[config.mk]
export PLATFORM = ihp-sg13g2
export DESIGN_NAME = pc_unit
export DESIGN_NICKNAME = d
export VERILOG_FILES = /design/src/rtl/pc_pkg.sv /design/src/rtl/pc_ras.sv /design/src/rtl/pc_unit.sv
export SDC_FILE = /design/constraint.sdc
export NUM_CORES = 1
export LEC_CHECK = 0
export ABC_CLOCK_PERIOD_IN_PS = 2900
export BUFFER_PORTS_ARGS = -buffer_cell sg13g2_buf_2
export CAP_MARGIN = 40
export CORE_AREA = 20 20 200 203
export CTS_BUF_LIST = sg13g2_buf_4 sg13g2_buf_8
export DETAILED_ROUTE_END_ITERATION = 16
export DIE_AREA = 0 0 220 223
export PLACE_DENSITY_LB_ADDON = 0.12
export SLEW_MARGIN = 10
export SYNTH_ARGS = -nofsm -noshare
export SYNTH_HDL_FRONTEND = slang
export SYNTH_HIERARCHICAL = 1
export SYNTH_SLANG_ARGS = --single-unit
export TNS_END_PERCENT = 50
[constraint.sdc]
create_clock -name clk_i -period 2.9 [get_ports clk_i]
set_clock_uncertainty 0.1 [all_clocks]
set_input_delay 0.725 -clock clk_i [delete_from_list [all_inputs] [get_ports clk_i]]
set_output_delay 0.725 -clock clk_i [all_outputs]
set_load 0.01 [all_outputs]
[src/rtl/pc_pkg.sv]
// Shared types and default constants for the IF-stage program-counter unit.
package pc_pkg;

   localparam int unsigned DEF_XLEN        = 32;
   localparam logic [31:0] DEF_RESET_VECTOR = 32'h0000_0000;
   localparam logic [31:0] DEF_EXC_VECTOR   = 32'h0000_0080;

   typedef enum logic [1:0] {
      IDLE = 2'd0,
      RUN  = 2'd1,
      TRAP = 2'd2
   } pc_state_e;

   typedef enum logic [2:0] {
      EXC   = 3'd0,
      REDIR = 3'd1,
      HOLD  = 3'd2,
      RET   = 3'd3,
      JMP   = 3'd4,
      SEQ   = 3'd5
   } pc_sel_e;

endpackage

[src/rtl/pc_ras.sv]
// Circular return-address stack; a push when full overwrites the oldest entry.
module pc_ras
   import pc_pkg::*;
#(
   parameter int unsigned XLEN      = DEF_XLEN,
   parameter int unsigned RAS_DEPTH = 4
) (
   input  logic            clk_i,
   input  logic            rst_i,
   input  logic            i_push,
   input  logic            i_pop,
   input  logic            i_clear,
   input  logic [XLEN-1:0] i_push_data,
   output logic [XLEN-1:0] o_top,
   output logic            o_empty,
   output logic            o_full
);

   localparam int unsigned PTR_W = (RAS_DEPTH > 1) ? $clog2(RAS_DEPTH) : 1;
   localparam int unsigned CNT_W = $clog2(RAS_DEPTH + 1);
   localparam logic [CNT_W-1:0] CNT_FULL = CNT_W'(RAS_DEPTH);

   logic [XLEN-1:0]  r_mem [RAS_DEPTH];
   logic [PTR_W-1:0] r_ptr;
   logic [CNT_W-1:0] r_count;
   logic             r_empty;
   logic             r_full;

   logic [PTR_W-1:0] w_ptr_nxt;
   logic [CNT_W-1:0] w_count_nxt;

   // r_ptr is the next write slot; when full it also addresses the oldest entry
   always_comb begin
      w_ptr_nxt   = r_ptr;
      w_count_nxt = r_count;
      if (i_clear) begin
         w_ptr_nxt   = '0;
         w_count_nxt = '0;
      end else if (i_push) begin
         w_ptr_nxt = r_ptr + PTR_W'(1);
         if (r_count != CNT_FULL) w_count_nxt = r_count + CNT_W'(1);
      end else if (i_pop && (r_count != '0)) begin
         w_ptr_nxt   = r_ptr - PTR_W'(1);
         w_count_nxt = r_count - CNT_W'(1);
      end
   end

   always_ff @(posedge clk_i) begin
      if (rst_i) begin
         r_ptr   <= '0;
         r_count <= '0;
         r_empty <= 1'b1;
         r_full  <= 1'b0;
      end else begin
         r_ptr   <= w_ptr_nxt;
         r_count <= w_count_nxt;
         r_empty <= (w_count_nxt == '0);
         r_full  <= (w_count_nxt == CNT_FULL);
      end
   end

   always_ff @(posedge clk_i) begin
      if (!rst_i && !i_clear && i_push) r_mem[r_ptr] <= i_push_data;
   end

   assign o_top   = r_mem[r_ptr - PTR_W'(1)];
   assign o_empty = r_empty;
   assign o_full  = r_full;

endmodule

[src/rtl/pc_unit.sv]
// IF-stage program-counter generator: start/idle/trap FSM, prioritised
// next-PC select, return-address stack and target alignment.
module pc_unit
   import pc_pkg::*;
#(
   parameter int unsigned     XLEN         = DEF_XLEN,
   parameter int unsigned     INSTR_BYTES  = 4,
   parameter logic [XLEN-1:0] RESET_VECTOR = XLEN'(DEF_RESET_VECTOR),
   parameter logic [XLEN-1:0] EXC_VECTOR   = XLEN'(DEF_EXC_VECTOR),
   parameter int unsigned     RAS_DEPTH    = 4
) (
   input  logic            clk_i,
   input  logic            rst_i,
   input  logic            start_i,
   input  logic            stall_i,
   input  logic            exc_i,
   input  logic            redirect_i,
   input  logic [XLEN-1:0] redirect_pc_i,
   input  logic            jump_i,
   input  logic            call_i,
   input  logic            ret_i,
   input  logic [XLEN-1:0] jump_target_i,
   output logic [XLEN-1:0] pc_o,
   output logic [XLEN-1:0] pc_plus_o,
   output logic            valid_o,
   output logic            misalign_o,
   output logic            ras_empty_o,
   output logic            ras_full_o
);

   localparam logic [XLEN-1:0] INC        = XLEN'(INSTR_BYTES);
   localparam logic [XLEN-1:0] ALIGN_MASK = XLEN'(INSTR_BYTES - 1);

   pc_state_e       r_state;
   logic [XLEN-1:0] r_pc;
   logic            r_valid;
   logic            r_misalign;

   pc_state_e       w_state_nxt;
   pc_sel_e         w_sel;
   logic [XLEN-1:0] w_pc_nxt;
   logic [XLEN-1:0] w_pc_plus;
   logic            w_misalign_nxt;
   logic            w_push;
   logic            w_pop;
   logic            w_clear;
   logic [XLEN-1:0] w_ras_top;
   logic            w_ras_empty;
   logic            w_ras_full;

   assign w_pc_plus = r_pc + INC;

   always_ff @(posedge clk_i) begin
      if (rst_i) begin
         r_state    <= IDLE;
         r_pc       <= RESET_VECTOR;
         r_valid    <= 1'b0;
         r_misalign <= 1'b0;
      end else begin
         r_state    <= w_state_nxt;
         r_pc       <= w_pc_nxt;
         r_valid    <= (w_state_nxt == RUN);
         r_misalign <= w_misalign_nxt;
      end
   end

   always_comb begin
      w_state_nxt    = r_state;
      w_sel          = HOLD;
      w_pc_nxt       = r_pc;
      w_misalign_nxt = 1'b0;
      w_push         = 1'b0;
      w_pop          = 1'b0;
      w_clear        = 1'b0;
      unique case (r_state)
         IDLE: begin
            w_pc_nxt = RESET_VECTOR;
            if (start_i) w_state_nxt = RUN;
         end
         // the vector slot itself is never a valid fetch; resume one past it
         TRAP: begin
            w_pc_nxt    = w_pc_plus;
            w_state_nxt = RUN;
         end
         RUN: begin
            if (exc_i)           w_sel = EXC;
            else if (redirect_i) w_sel = REDIR;
            else if (stall_i)    w_sel = HOLD;
            else if (ret_i)      w_sel = RET;
            else if (jump_i)     w_sel = JMP;
            else                 w_sel = SEQ;

            unique case (w_sel)
               EXC: begin
                  w_pc_nxt    = EXC_VECTOR;
                  w_clear     = 1'b1;
                  w_state_nxt = TRAP;
               end
               REDIR: begin
                  w_pc_nxt       = redirect_pc_i & ~ALIGN_MASK;
                  w_misalign_nxt = |(redirect_pc_i & ALIGN_MASK);
               end
               RET: begin
                  if (!w_ras_empty) begin
                     w_pc_nxt = w_ras_top;
                     w_pop    = 1'b1;
                  end else begin
                     w_pc_nxt       = jump_target_i & ~ALIGN_MASK;
                     w_misalign_nxt = |(jump_target_i & ALIGN_MASK);
                  end
               end
               JMP: begin
                  w_pc_nxt       = jump_target_i & ~ALIGN_MASK;
                  w_misalign_nxt = |(jump_target_i & ALIGN_MASK);
                  w_push         = call_i;
               end
               SEQ:     w_pc_nxt = w_pc_plus;
               default: w_pc_nxt = r_pc;
            endcase
         end
         default: w_state_nxt = IDLE;
      endcase
   end

   pc_ras #(
      .XLEN      (XLEN),
      .RAS_DEPTH (RAS_DEPTH)
   ) u_ras (
      .clk_i       (clk_i),
      .rst_i       (rst_i),
      .i_push      (w_push),
      .i_pop       (w_pop),
      .i_clear     (w_clear),
      .i_push_data (w_pc_plus),
      .o_top       (w_ras_top),
      .o_empty     (w_ras_empty),
      .o_full      (w_ras_full)
   );

   assign pc_o        = r_pc;
   assign pc_plus_o   = w_pc_plus;
   assign valid_o     = r_valid;
   assign misalign_o  = r_misalign;
   assign ras_empty_o = w_ras_empty;
   assign ras_full_o  = w_ras_full;

endmodule
* Yosys cells after proc, flatten, opt, wreduce, memory -nomap -nowiden
Memories as Yosys holds them, arrays and structs flattened. Index checks and enable logic that the tools add are counted.
Storage, ports and cells: memories 1, logic and storage cells 70, memory bits (read-only) 0, memory bits (writable) 128, latch bits 0, flip-flop bits (word level) 43, output and inout bits 68
Memory list:
- u_ras.r_mem | depth 4, width 32, read ports 1, clocked after Yosys merged registers in 0, wr ports 1, RTL line pc_ras.sv:23 | logic [XLEN-1:0] r_mem [RAS_DEPTH];
Cells by class: shifts and indexed selects 0, reduce and logical (&&, ||, !) cells 16, multiply operators 0, $lt $le $gt $ge 0, bitwise logic cells 1, equal/unequal tests 10, mux-type cells 29, add/sub/neg operators 5, div/mod/pow operators 0
Operators by type and width (number):
- $pmux W32 S5 | 1
- $pmux W32 S3 | 1
- $add A32 B3 Y32 const B | 1
- $mux W32 | 1
- $mux W3 | 9
- $mux W1 | 11
- $eq A3 B3 Y1 const B | 3
- $mux W2 | 4
- $reduce_or A2 Y1 | 4
- $logic_not A3 Y1 | 2
- $ne A6 B2 Y1 const B | 1
- $pmux W2 S3 | 1
- $reduce_bool A3 Y1 | 2
- $eq A2 B1 Y1 const B | 2
- $add A3 B1 Y3 const B | 1
- $eq A3 B1 Y1 const B | 1
- $eq A3 B2 Y1 const B | 1
- $logic_and A1 B1 Y1 | 3
- $ne A3 B3 Y1 const B | 1
- $pmux W1 S3 | 1
- $sub A3 B1 Y3 const B | 1
- $add A2 B1 Y2 const B | 1
- $eq A2 B2 Y1 const B | 1
- $logic_not A1 Y1 | 2
- other kinds (5) | 5

* Logic depth before layout (Yosys ltp)
Gate-level depths: netlist (run 1).
depth after elaboration 14, depth in mapped cells 11, mapped depth without buffers 7

* Hierarchy
The synthesis (run 1) kept the hierarchy.
By module, submodules not included:
- pc_ras | cells an instance 369, sequential area each 6613.5 um^2, instances 1, area an instance 11040.6 um^2
- pc_unit | cells an instance 501, sequential area each 1714.6 um^2, instances 1, area an instance 6393.0 um^2

* Worst setup path after synthesis (run 1)
No wires, ideal clock.
path type in2reg, start point input port redirect_i, end point register u_ras.r_ptr[1], data required time 2.679 ns, path buffers 4, setup slack 0.692 ns, stages 11, data arrival time 1.987 ns, path through buf_1 nor3_1 buf_2 and2_1 buf_1 buf_2 and2_1 nand2b_1 nand3b_1 a21oi_1 nand2b_1
Between the ends: word-level cells in the longest chain between the ends 8, elaborated cells between the ends (all ways) 16, those cells by class 2 x eq/ne; 10 x mux; 4 x reduce/logical
RTL lines:
- start, declared | RTL line pc_unit.sv:17 | input logic redirect_i,
- $mux W3 | RTL line pc_unit.sv:87 | else if (redirect_i) w_sel = REDIR;
- $mux W3 | RTL line pc_unit.sv:86 | if (exc_i) w_sel = EXC;
- $mux W3 | RTL line pc_unit.sv:75 | unique case (r_state)
- $eq A3 B2 Y1 | RTL line pc_unit.sv:93 | unique case (w_sel)
- $mux W1 | RTL line pc_unit.sv:93
- $mux W1 | RTL line pc_unit.sv:75
- named net w_pop | RTL line pc_unit.sv:45 | logic w_pop;
- $logic_and A1 B1 Y1 | RTL line pc_ras.sv:42 | end else if (i_pop && (r_count != '0)) begin
- $reduce_bool A2 Y1 (no source line)
- end signal, assigned | RTL line pc_ras.sv:55 | r_ptr <= w_ptr_nxt;
- end, declared | RTL line pc_ras.sv:24 | logic [PTR_W-1:0] r_ptr;
The timed path passes the listed nets, and every way through them passes these cells. The select of a mux whose other input is x is not followed. A chain may end at the register's enable or synchronous reset.

* Final worst setup path (run 1)
start point register r_pc[3], in the netlist pc_o[3], end point output port pc_plus_o[23]
Between the ends: word-level cells in the longest chain between the ends 1
RTL lines:
- start, declared | RTL line pc_unit.sv:35 | logic [XLEN-1:0] r_pc;
- start signal, assigned | RTL line pc_unit.sv:61 | r_pc <= w_pc_nxt;
- $add A32 B3 Y32 | RTL line pc_unit.sv:51 | assign w_pc_plus = r_pc + INC;
- end, declared | RTL line pc_unit.sv:24 | output logic [XLEN-1:0] pc_plus_o,
No other way between the ends.

==> results of run 1 <==
-- cells in the mapped netlist (2+ instances only) --
cell type    n
inv_1       19
a21o_1      18
and2_1      27
nand3_1     55
a22oi_1     27
buf_1       45
nor4_2       3
xnor2_1     19
tiehi        2
o21ai_1     36
buf_2       22
buf_4        7
a221oi_1    22
nor2_1      26
nand3b_1     5
nand2b_1    13
or3_1        5
or4_1        5
mux2_1     135
and4_1       5
nand4_1     22
xor2_1      10
buf_8       15
nor2b_1     15
or2_1        4
nor4_1       8
dfrbpq_1   170
nor3_1      10
a21oi_1     38
mux4_1      32
and3_1      11
nand2_1     38
-- cell type report --
cell class / count / area (um2)
timing repair buffer: 236 / 2010
inverter: 19 / 103
clock inverter: 10 / 54.4
multi-input combinational: 590 / 8010
sequential: 170 / 8330
clock buffer: 49 / 1160
tie: 170 / 1230
fill: 1566 / 11000
-- sequential cells by signal, summed over array words and instances, names as in the netlist, 2 cells and up --
register / flops
u_ras/r_mem: 128
u_ras/r_ptr: 2
pc_o: 32
u_ras/r_count: 3
-- stage by stage --
| step | hold slack (ps) | std cells |
|---|---|---|
| 2_1_floorplan | 198 | 1038 |
| 3_3_place_gp | 208 | 1184 |
| 3_5_place_dp | 210 | 1184 |
| 4_1_cts | 218 | 1243 |
| 5_1_grt | 224 | 1244 |
| 6_report | 215 | 1244 |
-- power by group through the flow --
stage	Clock [mW]	Combinational, mW	Sequential (mW)
floorplan	0	0.117	3.22
global placement	0	0.205	3.23
detailed placement	0	0.205	3.23
CTS	1.97	0.207	3.20
global route	2.08	0.233	3.20
finish	1.97	0.212	3.20
-- final timing paths --
check                                   startpoint                 end  slack, ps
worst max-delay path                       pc_o[3]       pc_plus_o[23]        120
worst min-delay path            u_ras/r_mem[3][24]  u_ras/r_mem[3][24]        220
worst max register to register          r_state[1]  u_ras/r_mem[1][25]        810
worst min register to register  u_ras/r_mem[3][24]  u_ras/r_mem[3][24]        220
-- per-layer routing --
layer   wire length, um  track usage [%]  up-vias
Metal1                -                -     3911
Metal2            19700             26.2     3626
Metal3            18900             18.1      246
Metal4             1680            0.257        7
Metal5                8                0        -
-- logic make-up after synthesis --
kind of cell / after synthesis / share of synthesized area [%]
compound gates: 141 / 8.67
xor+xnor: 29 / 2.41
buf+inv: 108 / 6.22
flops: 170 / 47.8
mux: 167 / 21.0
other cells: 2 / 0.0833
simple gates: 253 / 13.8
-- worst register-to-register path: stages, from the launching register on --
cell	delay (ps)
dfrbpq_1	240
nand2b_1	270
nor3_1	430
nand4_1	530
buf_2	250
mux2_1	160
==> impl_metrics.toml, run 1 <==
[clock_tree]
h-tree-depth = 5
ctsRootBufferMaster = "buf_8"
clk_path_buf_depth = 3
clkTransAtPathRegs_ps = 30
cts_hold_buf = 0
cts.sinks = 170
cts_tree = "done"
cts_resized = 0
cts_made_buffers = 49
clock_latency_ps = 310
cts_setup_buffers = 0

[power_and_ir_drop]
intPower_mw = 4.51
max-vdd-ir-drop_uv = 4530
power_density_nw_per_um2 = 257
p_leak_nw = 805
sw_frac_of_total_pct = 16.1
power_frac_seq_pct = 59.5
power_mw = 5.38
p_switching_mw = 0.866
clkPwrFrac_pct = 36.6
comb_power_share_pct = 3.9

[die]
num_tap_cells = 0
die_y_um = 223
die_area_um2 = 49100
io_pins = 141
rows = 47
floorplan.initialDensity_pct = 54.7
dieWidth_um = 220
coreArea_um2 = 31900

[global_route]
grt_pass1_wl_um = 59600
grt_pass1_vias = 8076
grt_usage_pct = 10.9
grt_max_degree = 17
antenna_found_initial = 0
gr-total-overflow = 0

[setup_path]
critPathKind = "reg -> out"
worstPathRequired_ps = 2080
crit_path_top_delay_cell = "or4_1"
path_max_fanout = 8
crit_path_end_kind = "output port"
crit_path_start_kind = "flip-flop"
crit_buf_inv = 2
slowest_delay_ps = 360
crit_path_cell_trace = "nand3_1 > buf_1 > or4_1 > nor4_2 > xor2_1 > buf_2"
arrival_ps = 1960
critPathTopFamily = "simple AND/OR/NAND/NOR gates"
r2r_cells = 5
worstSetupPathDepth = 6

[placement]
placed_cell_area_um2 = 19700
port_buffers = 140
gp_congestion = 0.526
preCtsSetupSlack_ps = 380
hpwl_um = 31800

[timing]
finalSetupViolCount = 0
drv_fanout = 1
setup-tns-final_ps = 0
worst_slack_ps = 119
min_period_ps = 2780
worstMarginPinSlew_ps = 658
slew_headroom_pct = 73.7
rsz0062_at_grt = "yes"
finalHoldViolCount = 0
final_max_slew_viol_count = 0
fmax_ghz = 0.360
fin_crit_sh_pct = 95.9

[run_status]
violations = "fanout limit"
status = "finished with violations"

[route]
dr.pass1.iters = 5
drc = 0
via_count = 7790
wl_um = 40300
ant_nets = 0
drt_iter0_drc = 420
wl_per_cell_um = 32.4
vias_per_cell = 6.26

[cells_and_area]
fin_area_um2 = 20900
finalNetCount = 1309
finalCoreUtilization_pct = 65.5
mostFrequentLayoutCells = "dfrbpq_1 (170), tiehi (170), buf_2 (149), mux2_1 (135), buf_1 (84)"
syn2layout_area_growth_pct = 19.9
drive_above_1_share_pct = 16.5
antenna_cells = 0

[logic_synthesis]
ys_seq_elements = 170
syn_area_per_cell_um2 = 20.0
synth.largest_area_cell = "dfrbpq_1"
synthFlopType = "dfrbpq_1"
synth.top_cell.area_share_pct = 47.8
netlist_area_um2 = 17400
yosysWarnings = 4
ys_seq_area_share_pct = 47.8
synth_cell_types = 33
netlist_instances = 870
synth_area_leaders = "dfrbpq_1 (48%), mux2_1 (14%), mux4_1 (7.0%)"

[min_path]
hold_class = "reg -> reg"
hold_depth = 1

[run]
drv_cap = 0
Power figures use the tool's default switching activity.
==> inputs of run 2 (changes only) <==
--- a/config.mk
+++ b/config.mk
@@ -5,13 +5,14 @@
 export SDC_FILE = /design/constraint.sdc
 export NUM_CORES = 1
 export LEC_CHECK = 0
-export ABC_CLOCK_PERIOD_IN_PS = 2900
+export ABC_CLOCK_PERIOD_IN_PS = 3600
 export BUFFER_PORTS_ARGS = -buffer_cell sg13g2_buf_2
 export CAP_MARGIN = 40
 export CORE_AREA = 20 20 200 203
 export CTS_BUF_LIST = sg13g2_buf_4 sg13g2_buf_8
 export DETAILED_ROUTE_END_ITERATION = 16
 export DIE_AREA = 0 0 220 223
+export MAX_ROUTING_LAYER = Metal4
 export PLACE_DENSITY_LB_ADDON = 0.12
 export SLEW_MARGIN = 10
 export SYNTH_ARGS = -nofsm -noshare
==> constraint.sdc (replaced) <==
create_clock -name clk_i -period 3.6 [get_ports clk_i]
set_clock_uncertainty 0.1 [all_clocks]
set_input_delay 0.9 -clock clk_i [delete_from_list [all_inputs] [get_ports clk_i]]
set_output_delay 0.9 -clock clk_i [all_outputs]
set_load 0.01 [all_outputs]
==> run 2 against run 1 <==
  * The flow still finishes with violations (fanout limit)
  * Wire length decreased by 1.1%
  * Global-route usage increased by 4.2 points
  * Setup slack improved by 300 ps
  * Register-to-register slack improved by 460 ps
  * Sequential power decreased by 19%
  * Power decreased by 20%
  * Critical path depth unchanged
  * Die area unchanged
==> impl_metrics.toml, run 2 (same netlist as run 1, synthesis figures left out) <==
[route]
via_count = 7649
dr.pass1.iters = 4
drt_iter0_drc = 471
wl_um = 39900
drc = 0
vias_per_cell = 6.20
wl_per_cell_um = 32.3
ant_nets = 0

[clock_tree]
ctsRootBufferMaster = "buf_8"
cts_tree = "done"
cts_made_buffers = 49
cts_hold_buf = 0
cts.sinks = 170
clk_path_buf_depth = 3
clock_latency_ps = 310
h-tree-depth = 5
clkTransAtPathRegs_ps = 20
cts_resized = 0
cts_setup_buffers = 0

[run]
drv_cap = 0

[power_and_ir_drop]
power_density_nw_per_um2 = 208
max-vdd-ir-drop_uv = 7480
p_leak_nw = 817
power_mw = 4.32

[cells_and_area]
finalNetCount = 1299
drive_above_1_share_pct = 16.0
syn2layout_area_growth_pct = 19.2
top_register = "u_ras/r_mem"
largest_reg_flops = 128
mostFrequentLayoutCells = "dfrbpq_1 (170), tiehi (170), buf_2 (145), mux2_1 (135), buf_1 (81)"
antenna_cells = 0

[timing]
fin_crit_sh_pct = 88.3
drv_fanout = 1
slew_headroom_pct = 69.4
finalSetupViolCount = 0
worstMarginPinSlew_ps = 766
min_period_ps = 3180
rsz0062_at_grt = "no"
fmax_ghz = 0.315
finalHoldViolCount = 0
setup-tns-final_ps = 0
final_max_slew_viol_count = 0

[global_route]
grt_pass1_vias = 8068
grt_pass1_wl_um = 59700
antenna_found_initial = 0
grt_usage_pct = 15.1
gr-total-overflow = 0
grt_max_degree = 17

[setup_path]
arrival_ps = 2180
slowest_delay_ps = 390
worstPathRequired_ps = 2600
critPathKind = "reg -> out"
crit_path_start_kind = "flip-flop"
rrSetupSlack_ps = 1270
r2r_cells = 5
reg2reg_from = "valid_o"
crit_path_cell_trace = "nand3_1 > nor4_2 > buf_1 > nand4_1 > xnor2_1 > buf_2"
path_max_fanout = 8
crit_path_top_delay_cell = "nor4_2"
r2r-end = "u_ras/r_mem[3][29]"
crit_path_end_kind = "output port"

[placement]
port_buffers = 140
hpwl_um = 31200
gp_congestion = 0.654

[die]
rows = 47
die_area_um2 = 49100
num_tap_cells = 0
coreArea_um2 = 31900
die_y_um = 223
floorplan.initialDensity_pct = 54.7
dieWidth_um = 220
io_pins = 141

[run_status]
status = "finished with violations"
violations = "fanout limit"

[min_path]
hold_class = "reg -> reg"
worstHoldEndpoint = "u_ras/r_mem[1][16]"
hp-start = "u_ras/r_mem[1][16]"
hold_depth = 1
## run 2: cell count changes in the layout (fill, tap and decap cells not counted), sizes merged
cell	previous run	this run
buf	285	275
## run 2: how the worst max path moves through the flow
stage,from,to,slack [ps]
2_1_floorplan,redirect_i,u_ras/r_ptr[1],1220
3_3_place_gp,exc_i,u_ras/r_mem[3][29],710
3_5_place_dp,exc_i,u_ras/r_mem[3][22],700
4_1_cts,pc_o[6],pc_plus_o[29],420
5_1_grt,pc_o[6],pc_plus_o[29],210
6_report,pc_o[6],pc_plus_o[29],420
## run 2: worst max-delay path: cells and delay by family, from the launching register on
family	cells	cell delay [ps]
and+or+nand+nor	3	880
buffers and inverters	2	410
DFF	1	240
xor gates and xnor gates	1	330
## run 2: metal layers
layer   track usage (%)  vias to the layer above  wire (um)
Metal1                -                     3904          -
Metal2             26.4                     3532      19800
Metal3             17.8                      213      18600
Metal4            0.321                        0       1410
Metal5                -                        -          0
## run 2: per-stage QoR
step / instance area, um2 / instances / setup slack [ps] / hold WS, ps / util (%)
finish: 20800 / 1234 / 423 / 215 / 65.2
global route: 20800 / 1234 / 207 / 223 / 65.2
CTS: 20800 / 1234 / 419 / 218 / 65.2
detailed placement: 19600 / 1175 / 704 / 209 / 61.4
global placement: 19600 / 1175 / 714 / 208 / 61.4
floorplan: 18700 / 1038 / 1220 / 198 / -
## run 2: power by group
part	internal [mW]	switching (mW)
clock network	1.00	0.574
registers	2.57	0.00802
logic	0.0614	0.106
total	3.63	0.689
## run 2: area by class of cell
type                            instances  area, um2
Sequential cell                       170       8330
Tie cell                              170       1230
Timing Repair Buffer                  226       1900
Clock buffer                           49       1160
Fill cell                            1550      11100
Multi-Input combinational cell        590       8010
Inverter                               19        103
Clock inverter                         10       54.4
==> inputs of run 3 (changes only) <==
--- a/config.mk
+++ b/config.mk
@@ -14,6 +14,7 @@
 export DIE_AREA = 0 0 220 223
 export MAX_ROUTING_LAYER = Metal4
 export PLACE_DENSITY_LB_ADDON = 0.12
+export RECOVER_POWER = 25
 export SLEW_MARGIN = 10
 export SYNTH_ARGS = -nofsm -noshare
 export SYNTH_HDL_FRONTEND = slang
==> run 3 against run 2 <==
  * The flow still finishes with violations (fanout limit)
  * Sequential power hardly changed
  * Count of clock-buffer cells in the layout stayed put
  * Register-to-register slack got worse by 20 ps
  * Final area decreased by 0.38%
  * Global-route usage unchanged
  * Cell count unchanged
  * Critical path depth stayed put
  * Setup slack worse by 1.3 ps
==> impl_metrics.toml, run 3 (same netlist as run 1, synthesis figures left out) <==
[min_path]
hold_class = "reg -> reg"
worstHoldEndpoint = "u_ras/r_mem[1][16]"
hp-start = "u_ras/r_mem[1][16]"
hold_depth = 1

[clock_tree]
cts_resized = 0
cts_made_buffers = 49
cts_tree = "done"
ctsRootBufferMaster = "buf_8"
clkTransAtPathRegs_ps = 20
clk_path_buf_depth = 3
cts.sinks = 170
cts_hold_buf = 0
clock_latency_ps = 310
h-tree-depth = 5
cts_setup_buffers = 0

[route]
vias_per_cell = 6.22
drc = 0
dr.pass1.iters = 5
wl_per_cell_um = 32.3
drt_iter0_drc = 489
wl_um = 39800
ant_nets = 0
via_count = 7677

[timing]
finalHoldViolCount = 0
fin_crit_sh_pct = 88.3
final_max_slew_viol_count = 0
drv_fanout = 1
hold_ws_ps = 215
fmax_ghz = 0.315
worst_slack_ps = 421
min_period_ps = 3180
slew_headroom_pct = 69.1
finalSetupViolCount = 0
worstMarginPinSlew_ps = 774
rsz0062_at_grt = "no"
setup-tns-final_ps = 0

[setup_path]
critPathKind = "reg -> out"
worstPathRequired_ps = 2600
r2r-end = "u_ras/r_mem[3][22]"
reg2reg_from = "valid_o"
rrSetupSlack_ps = 1250
path_max_fanout = 8
crit_path_start_kind = "flip-flop"
crit_path_end_kind = "output port"
r2r_cells = 5
arrival_ps = 2180

[die]
coreArea_um2 = 31900
dieWidth_um = 220
die_area_um2 = 49100
rows = 47
die_y_um = 223
io_pins = 141
floorplan.initialDensity_pct = 54.7
num_tap_cells = 0

[cells_and_area]
syn2layout_area_growth_pct = 18.8
top_register = "u_ras/r_mem"
largest_reg_flops = 128
finalCoreUtilization_pct = 64.9
finalNonFillerCells = 1234
drive_above_1_share_pct = 12.6
mostFrequentLayoutCells = "dfrbpq_1 (170), tiehi (170), mux2_1 (135), buf_1 (124), buf_2 (102)"
fin_area_um2 = 20700
antenna_cells = 0
finalNetCount = 1299
fill_cells = 1570

[run_status]
violations = "fanout limit"
status = "finished with violations"

[power_and_ir_drop]
power_mw = 4.32
p_leak_nw = 816
max-vdd-ir-drop_uv = 7490
power_density_nw_per_um2 = 209

[placement]
placed_cell_area_um2 = 19600
hpwl_um = 31200
port_buffers = 140
dp.cells = 1175
preCtsSetupSlack_ps = 704
gp_congestion = 0.654

[global_route]
grt_pass1_vias = 8068
grt_max_degree = 17
antenna_found_initial = 0
gr-total-overflow = 0
grt_usage_pct = 15.1
grt_pass1_wl_um = 59700

[run]
drv_cap = 0
run 3: cell types whose count changed in the layout (fill, tap and decap cells not counted):
cell   delta
buf_1    +43
buf_2    -43
run 3: routing by layer:
| metal | up-vias | wire length (um) | global-route usage, % |
|---|---|---|---|
| Metal5 | - | 0 | - |
| Metal4 | 0 | 1500 | 0.321 |
| Metal3 | 240 | 18600 | 17.8 |
| Metal2 | 3534 | 19700 | 26.4 |
| Metal1 | 3903 | - | - |
run 3: power by group:
group | total [mW] | internal (mW) | switching, mW
logic | 0.166 | 0.0595 | 0.106
registers | 2.58 | 2.57 | 0.00799
clock network | 1.58 | 1.00 | 0.575
total | 4.32 | 3.63 | 0.689
run 3: final cells by class:
cell class	count	area, um2	area share (%)
Sequential cell	170	8330	40.2
Multi-Input combinational cell	590	8010	38.7
Timing Repair Buffer	226	1830	8.81
Tie cell	170	1230	5.96
Clock buffer	49	1160	5.58
Inverter	19	103	0.499
Clock inverter	10	54.4	0.263
run 3: worst max-delay path, cell delays in order, from the launching register on:
cell and delay, ps:
dfrbpq_1 240, nand3_1 250, nor4_2 390, buf_1 240, nand4_1 250, xnor2_1 330, buf_2 170
run 3: how the worst max path moves through the flow:
| stage | start | to | cells after the start |
|---|---|---|---|
| floorplan | redirect_i | u_ras/r_ptr[1] | 11 |
| global placement | exc_i | u_ras/r_mem[3][29] | 6 |
| detailed placement | exc_i | u_ras/r_mem[3][22] | 6 |
| CTS | pc_o[6] | pc_plus_o[29] | 6 |
| global route | pc_o[6] | pc_plus_o[29] | 6 |
| finish | pc_o[6] | pc_plus_o[29] | 6 |
